File: config.mk
export PLATFORM = asap7
export DESIGN_NAME = pheap_sched
export DESIGN_NICKNAME = d
export VERILOG_FILES = /design/src/rtl/pheap_sched.sv
export SDC_FILE = /design/constraint.sdc
export NUM_CORES = 1
export LEC_CHECK = 0
export BUFFER_PORTS_ARGS = -buffer_cell BUFx4_ASAP7_75t_R
export CAP_MARGIN = 40
export CORE_MARGIN = 1
export CORE_UTILIZATION = 30
export CORNER = TC
export DETAILED_ROUTE_END_ITERATION = 16
export SYNTH_ARGS = -nofsm -noshare
export SYNTH_HDL_FRONTEND = slang
export SYNTH_SLANG_ARGS = --single-unit
File: constraint.sdc
# times in ps, capacitances in fF
create_clock -name clk -period 590 [get_ports clk]
set_clock_uncertainty 5 [all_clocks]
set_input_delay 118 -clock clk [delete_from_list [all_inputs] [get_ports clk]]
set_output_delay 118 -clock clk [all_outputs]
set_load 2 [all_outputs]
File: src/rtl/pheap_sched.sv
// rtl/pheap_sched.sv - N-core round-robin front end for the pipelined min-heap
//
// Purpose:
//   Arbitrates per-core enqueue/dequeue requests onto the heap's single
//   enq/deq/inp_data port, spaces heap operations by ISSUE_GAP idle cycles,
//   returns dequeued events to the requesting core one cycle after grant, and
//   exports the current heap minimum timestamp for GVT computation.
//
// Ports:
//   clk, rst              clock, synchronous active-high reset
//   req_enq/req_deq [N]   per-core requests, held by the core until granted
//   req_data [N*WIDTH]    per-core event word, core i at [i*WIDTH +: WIDTH]
//   grant [N]             combinational one-hot accept pulse
//   rsp_vld [N]           registered one-hot dequeue response valid
//   rsp_data [WIDTH]      registered dequeued event, shared by all cores
//   hold                  blocks dequeue grants (GVT freeze)
//   min_ts, min_vld       current heap minimum timestamp and its valid
//   heap_enq/deq/data     command port to the heap
//   heap_out/full/empty/ready  status from the heap

module pheap_sched #(
  parameter int N         = 4,
  parameter int WIDTH     = 32,
  parameter int CMP_WID   = 32,
  parameter int DEPTH     = 5,
  parameter int ISSUE_GAP = 1
) (
  input  logic                 clk,
  input  logic                 rst,
  input  logic [N-1:0]         req_enq,
  input  logic [N-1:0]         req_deq,
  input  logic [N*WIDTH-1:0]   req_data,
  output logic [N-1:0]         grant,
  output logic [N-1:0]         rsp_vld,
  output logic [WIDTH-1:0]     rsp_data,
  input  logic                 hold,
  output logic [CMP_WID-1:0]   min_ts,
  output logic                 min_vld,
  output logic                 heap_enq,
  output logic                 heap_deq,
  output logic [WIDTH-1:0]     heap_data,
  input  logic [WIDTH-1:0]     heap_out,
  input  logic                 heap_full,
  input  logic                 heap_empty,
  input  logic                 heap_ready
);

  localparam int PW = $clog2(N);
  localparam logic [1:0]    GAP_LAST = (ISSUE_GAP > 0) ? 2'(ISSUE_GAP - 1) : 2'd0;
  localparam logic [PW-1:0] PTR_LAST = PW'(N - 1);

  if (N < 2 || N > 8 || ISSUE_GAP < 0 || ISSUE_GAP > 3 || DEPTH < 1 ||
      CMP_WID < 1 || CMP_WID > WIDTH) begin : g_bad_param
    $error("pheap_sched: parameter out of range");
  end

  typedef enum logic {ARB = 1'b0, GAP = 1'b1} state_t;

  state_t            r_state;
  state_t            w_state_nxt;
  logic [1:0]        r_gap_cnt;
  logic [PW-1:0]     r_rr_ptr;
  logic [N-1:0]      r_rsp_vld;
  logic [WIDTH-1:0]  r_rsp_data;

  logic [N-1:0]      w_elig;
  logic              w_found;
  logic [PW-1:0]     w_win;
  logic [PW-1:0]     w_idx;
  logic              w_issue;
  logic              w_is_enq;

  // Eligibility: an enqueue needs room, a dequeue needs an event and no freeze.
  always_comb begin
    for (int i = 0; i < N; i++) begin
      w_elig[i] = (req_enq[i] && !heap_full) ||
                  (req_deq[i] && !heap_empty && !hold);
    end
  end

  // Round-robin search starting at r_rr_ptr; first eligible core wins.
  always_comb begin
    w_found = 1'b0;
    w_win   = '0;
    w_idx   = '0;
    for (int k = 0; k < N; k++) begin
      w_idx = PW'((int'(r_rr_ptr) + k) % N);
      if (!w_found && w_elig[w_idx]) begin
        w_found = 1'b1;
        w_win   = w_idx;
      end
    end
  end

  assign w_issue  = !rst && (r_state == ARB) && heap_ready && w_found;
  // Enqueue has priority when a core presents both eligible requests.
  assign w_is_enq = req_enq[w_win] && !heap_full;

  // FSM state register
  always_ff @(posedge clk) begin
    if (rst) begin
      r_state <= ARB;
    end else begin
      r_state <= w_state_nxt;
    end
  end

  // FSM next state
  always_comb begin
    w_state_nxt = r_state;
    case (r_state)
      ARB: if (w_issue && (ISSUE_GAP > 0)) w_state_nxt = GAP;
      GAP: if (r_gap_cnt == GAP_LAST)      w_state_nxt = ARB;
      default: w_state_nxt = ARB;
    endcase
  end

  // FSM outputs: grant and heap command, all combinational in the issue cycle
  always_comb begin
    grant     = '0;
    heap_enq  = 1'b0;
    heap_deq  = 1'b0;
    heap_data = '0;
    if (w_issue) begin
      grant[w_win] = 1'b1;
      if (w_is_enq) begin
        heap_enq  = 1'b1;
        heap_data = req_data[w_win*WIDTH +: WIDTH];
      end else begin
        heap_deq  = 1'b1;
      end
    end
  end

  // Gap counter, round-robin pointer and dequeue response registers
  always_ff @(posedge clk) begin
    if (rst) begin
      r_gap_cnt  <= '0;
      r_rr_ptr   <= '0;
      r_rsp_vld  <= '0;
      r_rsp_data <= '0;
    end else begin
      r_gap_cnt <= (r_state == GAP) ? r_gap_cnt + 2'd1 : 2'd0;
      r_rsp_vld <= '0;
      if (w_issue) begin
        r_rr_ptr <= (w_win == PTR_LAST) ? '0 : w_win + 1'b1;
        if (!w_is_enq) begin
          r_rsp_vld[w_win] <= 1'b1;
          r_rsp_data       <= heap_out;
        end
      end
    end
  end

  assign rsp_vld  = r_rsp_vld;
  assign rsp_data = r_rsp_data;
  assign min_vld  = ~heap_empty;
  assign min_ts   = heap_empty ? '0 : heap_out[CMP_WID-1:0];

endmodule

==> results.ini, run 1 <==
[finish]
multiInputGateArea_um2 = 36.0
register_area_um2 = 12.0
n_antenna_cell = 0
post-route-util_pct = 47.8
fin_nets = 891
syn2layout_area_growth_pct = 57.6
fill_cells = 902
drive_gt1_share_pct = 65.2

[power_and_ir_drop]
p_leak_nw = 84.8
comb_power_share_pct = 47.9
seqPwrFrac_pct = 29.3
p_clk_share_pct = 22.8
p_sw_w = 0.0000998
irDropWorstVdd_mv = 1.45
power_density_mw_per_mm2 = 3880
internal-power_w = 0.000226
netSwitchingFraction_pct = 30.6

[sta]
period_minus_slack_ps = 584
slew-limit-headroom_pct = 37.3
rsz0062_at_grt = yes
fin_crit_sh_pct = 99.0
setup_ws_ps = 5.70
maxSlewViolCount = 0
setup_violations = 0
worstMarginPinSlew_ps = 201
fmax_ghz = 1.71
finalHoldViolCount = 0

[floorplan]
die-area_um2 = 235
rows = 49
ios = 281
die_h_um = 15.3
initial_core_util_pct = 30.3
fp.dieW_um = 15.3
core-area_um2 = 176

[clocking]
cts-root-buf = BUFx4
cts.clk_slew.worst_paths_ps = 25
clockBufferDepth = 2
cts_tree = done
cts_resized = 0
htreeDepth = 2
clkSinkCount = 41
clock_latency_ps = 56
holdBufCountCts = 0
cts_buffers = 5

[flow_run]
drv_cap = 0

[setup_path]
worstSetupStartpointType = primary input
crit_fanout = 54
cp_slowest_stage_delay_ps = 44
r2r_setup_slack_ps = 157
critPathSlowestCell = OA211x2
path_cells = BUFx4 > NOR2x2 > AO22x2 > OA211x2 > OA21x2 > BUFx6f > AND2x2 > OR3x1 > OA211x2 > BUFx4
endpoint_kind = output pin
worstPathRequired_ps = 467
reg2reg_from = r_rr_ptr[0]$_SDFFE_PP0P_
arrival_ps = 461
startpoint = heap_empty
criticalPathCategory = in2out

[synthesis]
syn_area_um2 = 53.3
yosysWarnings = 1
syn_nets = 631
ys_types = 29
syn_avg_cell_area_um2 = 0.117
ys_seq_area_share_pct = 22.4
synth_seq_cells = 41
synthCells = 457

[global_routing]
track_usage_pct = 9.38
grt_pass1_wl_um = 2780
grt-ovfl-total = 0
grt_max_degree = 55
first_global_vias = 5366

[detailed_routing]
wl_per_cell_um = 2.29
routed_via_density = 6.63
dr.pass1.iters = 4
wl_um = 1870
ant_nets = 0
vias = 5407
drt-initial-drc-count = 105
drc = 0

[placement]
place_congestion = 0.618
dpl.hpwl_um = 1520
place_ws_ps = -3.17
io_buffers = 280

[hold_path]
min_from = rsp_data[6]$_SDFFE_PP0P_
hp-class = reg2reg

[outcome]
status = finished, final reports clean

## cell type report
class	instances	area share (%)
sequential	41	14.2
multi-input combinational	333	42.9
timing repair buffer	293	35.6
clock buffer	8	1.62
tap	98	3.40
inverter	43	2.26
## worst paths after layout
check                                   end  depth (start not counted)
setup / recovery              heap_data[26]                         10
hold / removal     rsp_data[6]$_SDFFE_PP0P_                          1
setup reg to reg  rsp_data[23]$_SDFFE_PP0P_                          9
hold reg to reg    rsp_data[6]$_SDFFE_PP0P_                          1
## metrics by stage
| stage | power [W] | instances | TNS [ps] | hold slack, ps | cell area, µm² |
|---|---|---|---|---|---|
| 3_5_place_dp | 0.000255 | 807 | -38.9 | 55.4 | 82.5 |
| 4_1_cts | 0.000328 | 816 | 0 | 56.6 | 84.0 |
| 3_3_place_gp | 0.000255 | 807 | 0 | 56.0 | 82.5 |
| 5_1_grt | 0.000337 | 816 | -0.661 | 56.8 | 84.0 |
| 2_1_floorplan | 0.000196 | 457 | 0 | 53.4 | 53.3 |
| 6_report | 0.000326 | 816 | 0 | 55.8 | 84.0 |
## Yosys cell counts (all sizes together)
master | number | area, µm²
AND2 | 115 | 10.1
INV | 43 | 1.90
BUF | 41 | 3.54
DFFHQN | 41 | 12.0
NOR2 | 34 | 3.03
AOI221 | 33 | 6.74
OA211 | 31 | 3.62
AO21 | 30 | 2.62
OR3 | 27 | 2.36
AO22 | 18 | 2.39
OA21 | 12 | 1.22
AND3 | 10 | 0.875
AO221 | 5 | 0.729
NAND2 | 5 | 0.437
AOI22 | 3 | 0.437
OAI21 | 3 | 0.350
AO211 | 1 | 0.233
AOI211 | 1 | 0.175
OA33 | 1 | 0.146
OAI22 | 1 | 0.146
OR2 | 1 | 0.0875
XOR2 | 1 | 0.160
## cells by family (layout without fill, tap and decap cells)
family | after synthesis | in the layout | share of synthesized area, %
XOR/XNOR | 1 | 1 | 0.301
AO/OA/AOI/OAI | 139 | 140 | 35.3
flip-flops | 41 | 41 | 22.4
buffers and inverters | 84 | 344 | 10.2
AND/OR/NAND/NOR | 192 | 192 | 31.7
## power by group through the flow
stage / Clock [W] / Combinational [W] / Sequential, W
floorplan: 0 / 0.0000978 / 0.0000982
global placement: 0 / 0.000156 / 0.0000990
detailed placement: 0 / 0.000156 / 0.0000990
CTS: 0.0000756 / 0.000157 / 0.0000955
global route: 0.0000779 / 0.000163 / 0.0000960
finish: 0.0000744 / 0.000156 / 0.0000955
## layer usage
metal	vias to the layer above	part of all wire [%]	global-route usage (%)	wire (µm)
M1	2119	-	-	-
M2	2660	34	19.1	637
M3	466	42	17.4	780
M4	162	14	5.07	260
M5	0	10	4.77	192
M6	0	0	0	0
M7	-	0	0	0
## cells in the final DEF (no fill, tap or decap), drive strengths merged, types with 5 or more instances in the layout
master and count:
BUF 301, AND2 115, INV 43, DFFHQN 41
NOR2 34, AOI221 33, OA211 32, AO21 30
OR3 27, AO22 18, OA21 12, AND3 10
NAND2 5, AO221 5
## critical path, delay by kind of cell
family / cells / cell delay, ps
compound gates: 4 / 149
simple gates: 3 / 93
buf+inv: 3 / 79
## flip-flops by register name, summed over array words and instances, names as in the netlist
signal / flops
r_gap_cnt: 2
r_state: 1
rsp_data: 32
r_rr_ptr: 2
rsp_vld: 4
## repair_timing
action | CTS | global route
cloned | 1 | 0
setup buffers | 0 | 0
endpoints found under the setup margin | 21 | 2
Note: power is estimated with default switching activity, not from simulation.
==> run 2: changes to the inputs <==
--- a/config.mk
+++ b/config.mk
@@ -7,10 +7,13 @@
 export LEC_CHECK = 0
 export BUFFER_PORTS_ARGS = -buffer_cell BUFx4_ASAP7_75t_R
 export CAP_MARGIN = 40
+export CELL_PAD_IN_SITES_DETAIL_PLACEMENT = 0
+export CELL_PAD_IN_SITES_GLOBAL_PLACEMENT = 2
 export CORE_MARGIN = 1
-export CORE_UTILIZATION = 30
+export CORE_UTILIZATION = 24
 export CORNER = TC
 export DETAILED_ROUTE_END_ITERATION = 16
+export PLACE_DENSITY_LB_ADDON = 0.1
 export SYNTH_ARGS = -nofsm -noshare
 export SYNTH_HDL_FRONTEND = slang
 export SYNTH_SLANG_ARGS = --single-unit
==> run 2 against run 1 <==
  * Worst setup slack better by 4.3 ps
  * Routed wire length up 10%
  * Die area up 22%
  * Cell count up 1.5%
  * Utilization down 8.9 points
  * Sequential cell count unchanged
  * Design area up 0.19%
  * Critical path depth unchanged
  * Combinational power about the same
  * Non-clock buffer count up 2
  * Maximum frequency up 0.74%
==> results.ini, run 2 (synthesized netlist as in run 1, its figures left out) <==
[outcome]
status = finished, final reports clean

[floorplan]
core-area_um2 = 217
die-area_um2 = 286
initial_core_util_pct = 24.6
fp.dieW_um = 16.9
ios = 281
rows = 54
die_h_um = 16.9

[global_routing]
grt_use_m4_pct = 3.88
m3_usage_pct = 13.3
first_global_vias = 5381
grt_pass1_wl_um = 2930
track_usage_pct = 8.29
use_m2_pct = 16.8
grt-ovfl-total = 0
grt_max_degree = 55
grt.busiest_layer = M2

[power_and_ir_drop]
p_clk_share_pct = 18.1
internal-power_w = 0.000205
irDropWorstVdd_mv = 1.13
p_sw_w = 0.000105
power_density_mw_per_mm2 = 3680
p_leak_nw = 84.6
comb_power_share_pct = 51.1
netSwitchingFraction_pct = 33.8
seqPwrFrac_pct = 30.9

[finish]
largest_register_ffs = 32
fin_nets = 893
fill_cells = 1139
multiInputGateArea_um2 = 36.1
layout_commonest_cell = BUFx4
n_antenna_cell = 0
final_cell_mix = 285 x BUFx4, 112 x AND2x2, 42 x INVx1, 40 x DFFHQNx1
syn2layout_area_growth_pct = 57.9
register_area_um2 = 12.0
drive_gt1_share_pct = 65.4

[placement]
dpl.hpwl_um = 1670
place_congestion = 0.558
io_buffers = 280
place_ws_ps = 2.28

[sta]
whs_ps = 55.8
finalSetupTns_ps = 0
fmax_ghz = 1.72
setup_violations = 0
rsz0062_at_grt = no
slew-limit-headroom_pct = 51.2
finalHoldViolCount = 0
setup_ws_ps = 10.0
period_minus_slack_ps = 580
fin_crit_sh_pct = 98.3
maxSlewViolCount = 0
worstMarginPinSlew_ps = 156

[setup_path]
arrival_ps = 457
criticalPathCategory = in2out
worstSetupStartpointType = primary input
crit_fanout = 54
endpoint_kind = output pin
worstPathRequired_ps = 467

[clocking]
cts.clk_slew.worst_paths_ps = 29
clkSinkCount = 41
cts_tree = done
htreeDepth = 2
holdBufCountCts = 0
cts_setup_buffers = 0
cts-root-buf = BUFx4
clockBufferDepth = 2
cts_buffers = 5
clock_latency_ps = 60

[detailed_routing]
vias = 5460
wl_m3_um = 781
dr.pass1.iters = 4
routed-wl-m4_um = 213
ant_nets = 0
drt-initial-drc-count = 89
wl_um = 2060
drc = 0
wl_per_cell_um = 2.49
wl_m2_um = 739
routed_via_density = 6.59

[hold_path]
hp-class = reg2reg

[flow_run]
drv_cap = 0

run 2: cell count changes in the layout (fill, tap and decap cells not counted), moves of 2 or more:
| cell | change |
|---|---|
| AND2x2 | -2 |
| BUFx6f | +2 |
| INVx5 | +2 |
| AND2x4 | +2 |
| BUFx10 | -2 |
run 2: power groups by stage:
stage / sequential, W / clock [W] / combinational [W]
6_report: 0.0000955 / 0.0000559 / 0.000158
5_1_grt: 0.0000959 / 0.0000603 / 0.000166
4_1_cts: 0.0000955 / 0.0000579 / 0.000159
3_5_place_dp: 0.0000990 / 0 / 0.000158
3_3_place_gp: 0.0000990 / 0 / 0.000159
2_1_floorplan: 0.0000982 / 0 / 0.0000978
run 2: routing by layer:
layer	up-vias	part of all wire (%)
M7	-	0
M6	0	0
M5	2	16
M4	217	10
M3	409	38
M2	2709	36
M1	2123	-
run 2: through the flow:
| step | area (µm²) | util [%] | power [W] | std cells |
|---|---|---|---|---|
| 2_1_floorplan | 53.3 | - | 0.000196 | 457 |
| 3_3_place_gp | 82.9 | 38.3 | 0.000258 | 819 |
| 3_5_place_dp | 82.9 | 38.3 | 0.000257 | 819 |
| 4_1_cts | 83.9 | 38.7 | 0.000312 | 827 |
| 5_1_grt | 84.1 | 38.8 | 0.000322 | 828 |
| 6_report | 84.1 | 38.8 | 0.000310 | 828 |
run 2: critical path: stages:
cell	delay [ps]
BUFx4	23
NOR2x2	22
AO22x2	39
OA211x2	45
OA21x2	29
BUFx6f	34
AND2x4	36
OR3x1	29
OA211x2	36
BUFx4	28
run 2: final cells by class:
class | count | share of cell area [%]
clock inverters | 2 | 0.243
repair buffers | 295 | 35.7
flip-flops and latches | 41 | 14.2
well taps | 108 | 3.74
multi-input cells | 333 | 42.9
clock buffers | 6 | 0.849
inverters | 43 | 2.25
run 2: path summary, 6_finish.rpt:
| check | from | end | slack, ps | cells past startpoint |
|---|---|---|---|---|
| max | heap_empty | heap_data[8] | 10 | 10 |
| min | rsp_data[4]$_SDFFE_PP0P_ | rsp_data[4]$_SDFFE_PP0P_ | 56 | 1 |
| max reg2reg | r_rr_ptr[0]$_SDFFE_PP0P_ | rsp_data[20]$_SDFFE_PP0P_ | 158 | 9 |
| min reg2reg | rsp_data[4]$_SDFFE_PP0P_ | rsp_data[4]$_SDFFE_PP0P_ | 56 | 1 |
run 2: timing repair:
action | 4_1_cts | 5_1_grt
endpoints found under the setup margin | 0 | 32
gates resized for setup | 0 | 3
hold endpoints to repair | 0 | 0
==> run 3: changes to the inputs <==
==> constraint.sdc (replaced) <==
# times in ps, capacitances in fF
create_clock -name clk -period 538 [get_ports clk]
set_clock_uncertainty 5 [all_clocks]
set_input_delay 107.6 -clock clk [delete_from_list [all_inputs] [get_ports clk]]
set_output_delay 107.6 -clock clk [all_outputs]
set_load 1 [all_outputs]
==> run 3 against run 2 <==
  * Worst hold slack got worse by 0.31 ps
  * Via count rose by 0.20%
  * Largest cell class unchanged
  * Clock-buffer cell count did not move
  * Combinational power rose by 11%
  * Critical path type unchanged
  * Sequential share of layout area fell by 0.37 points
==> results.ini, run 3 (synthesized netlist as in run 1, its figures left out) <==
[outcome]
status = finished, final reports clean

[setup_path]
arrival_ps = 417
crit_fanout = 14
criticalPathCategory = in2out
worstPathRequired_ps = 425
endpoint_kind = output pin
worstSetupStartpointType = primary input

[power_and_ir_drop]
power_density_mw_per_mm2 = 3930
p_leak_nw = 88.5
irDropWorstVdd_mv = 1.45

[hold_path]
hp-class = reg2reg

[detailed_routing]
wl_m2_um = 683
wl_m3_um = 812
routed-wl-m4_um = 241
drc = 0
wl_um = 2020
dr.pass1.iters = 4
routed_via_density = 6.44
wl_per_cell_um = 2.38
ant_nets = 0
top_layer_used = M5
drt-initial-drc-count = 79
vias = 5471

[finish]
design_area_um2 = 86.5
final_cell_mix = 284 x BUFx4, 112 x AND2x2, 41 x INVx1, 39 x DFFHQNx1
fin_cells = 849
syn2layout_area_growth_pct = 62.3
layout_commonest_cell = BUFx4
n_antenna_cell = 0
fin_nets = 914
drive_gt1_share_pct = 66.8
largest_register_ffs = 32

[sta]
period_minus_slack_ps = 530
fmax_ghz = 1.89
maxSlewViolCount = 0
setup_violations = 0
worstMarginPinSlew_ps = 164
slew-limit-headroom_pct = 48.9
rsz0062_at_grt = no
finalSetupTns_ps = 0
fin_crit_sh_pct = 98.4
finalHoldViolCount = 0

[clocking]
cts_buffers = 5
clkSinkCount = 41
holdBufCountCts = 0
cts_tree = done
clock_latency_ps = 59
cts-root-buf = BUFx4
htreeDepth = 2
cts.clk_slew.worst_paths_ps = 27
clockBufferDepth = 2

[global_routing]
first_global_vias = 5374
track_usage_pct = 8.29
grt_max_degree = 51
grt-ovfl-total = 0
grt_pass1_wl_um = 2940

[flow_run]
drv_cap = 0

[floorplan]
core-area_um2 = 217
die_h_um = 16.9
fp.dieW_um = 16.9
initial_core_util_pct = 24.6
ios = 281
rows = 54
die-area_um2 = 286

[placement]
dp.cells = 832
place_congestion = 0.554
dpl.hpwl_um = 1660
placed_area_um2 = 84.2
io_buffers = 280

[run 3: area by class of cell]
class | instances | area (µm²)
sequential | 41 | 12.0
multi-input combinational | 334 | 36.3
clock inverter | 2 | 0.204
timing repair buffer | 315 | 32.2
inverter | 43 | 1.91
fill | 1125 | 130
clock buffer | 6 | 0.714
tap | 108 | 3.15
[run 3: critical path, cell delays in order]
cell	delay [ps]
BUFx4	24
NOR2x2	16
AO22x2	32
OA211x2	43
OA211x2	34
AO211x2	28
OA211x2	47
OA211x2	50
BUFx4	27
[run 3: where the power goes]
| part | total [W] | switching, W | internal, W |
|---|---|---|---|
| registers | 0.000105 | 0.00000481 | 0.0000999 |
| logic | 0.000175 | 0.0000712 | 0.000104 |
| clock network | 0.0000604 | 0.0000333 | 0.0000270 |
| total | 0.000340 | 0.000109 | 0.000231 |
[run 3: worst paths after layout]
check	from	endpoint	slack [ps]	cells after the start
worst max-delay path	hold	heap_data[21]	8	9
worst min-delay path	rsp_data[4]$_SDFFE_PP0P_	rsp_data[4]$_SDFFE_PP0P_	56	1
worst max register to register	r_rr_ptr[1]$_SDFFE_PP0P_	rsp_data[23]$_SDFFE_PP0P_	115	8
worst min register to register	rsp_data[4]$_SDFFE_PP0P_	rsp_data[4]$_SDFFE_PP0P_	56	1
[run 3: stage by stage]
stage	util (%)	worst slack [ps]	total power, W	hold slack [ps]
floorplan	-	41.3	0.000210	53.4
global route	39.9	0.921	0.000353	57.3
detailed placement	38.9	-17.6	0.000281	55.4
global placement	38.9	-13.9	0.000281	56.0
finish	39.9	8.42	0.000340	55.5
CTS	39.5	0.124	0.000341	56.4
[run 3: what timing repair did]
item                                   CTS  global route
gates resized for setup                  5            12
pin swaps                                0             5
gates cloned                             1             1
setup buffers                            1             6
endpoints found under the hold margin    0             0
setup endpoints to repair               32            33
[run 3: routing by layer]
layer,track usage [%],up-vias
M2,15.7,2705
M1,-,2166
M3,14.6,392
M6,0,0
M4,4.47,208
M5,6.49,0
M7,0,-
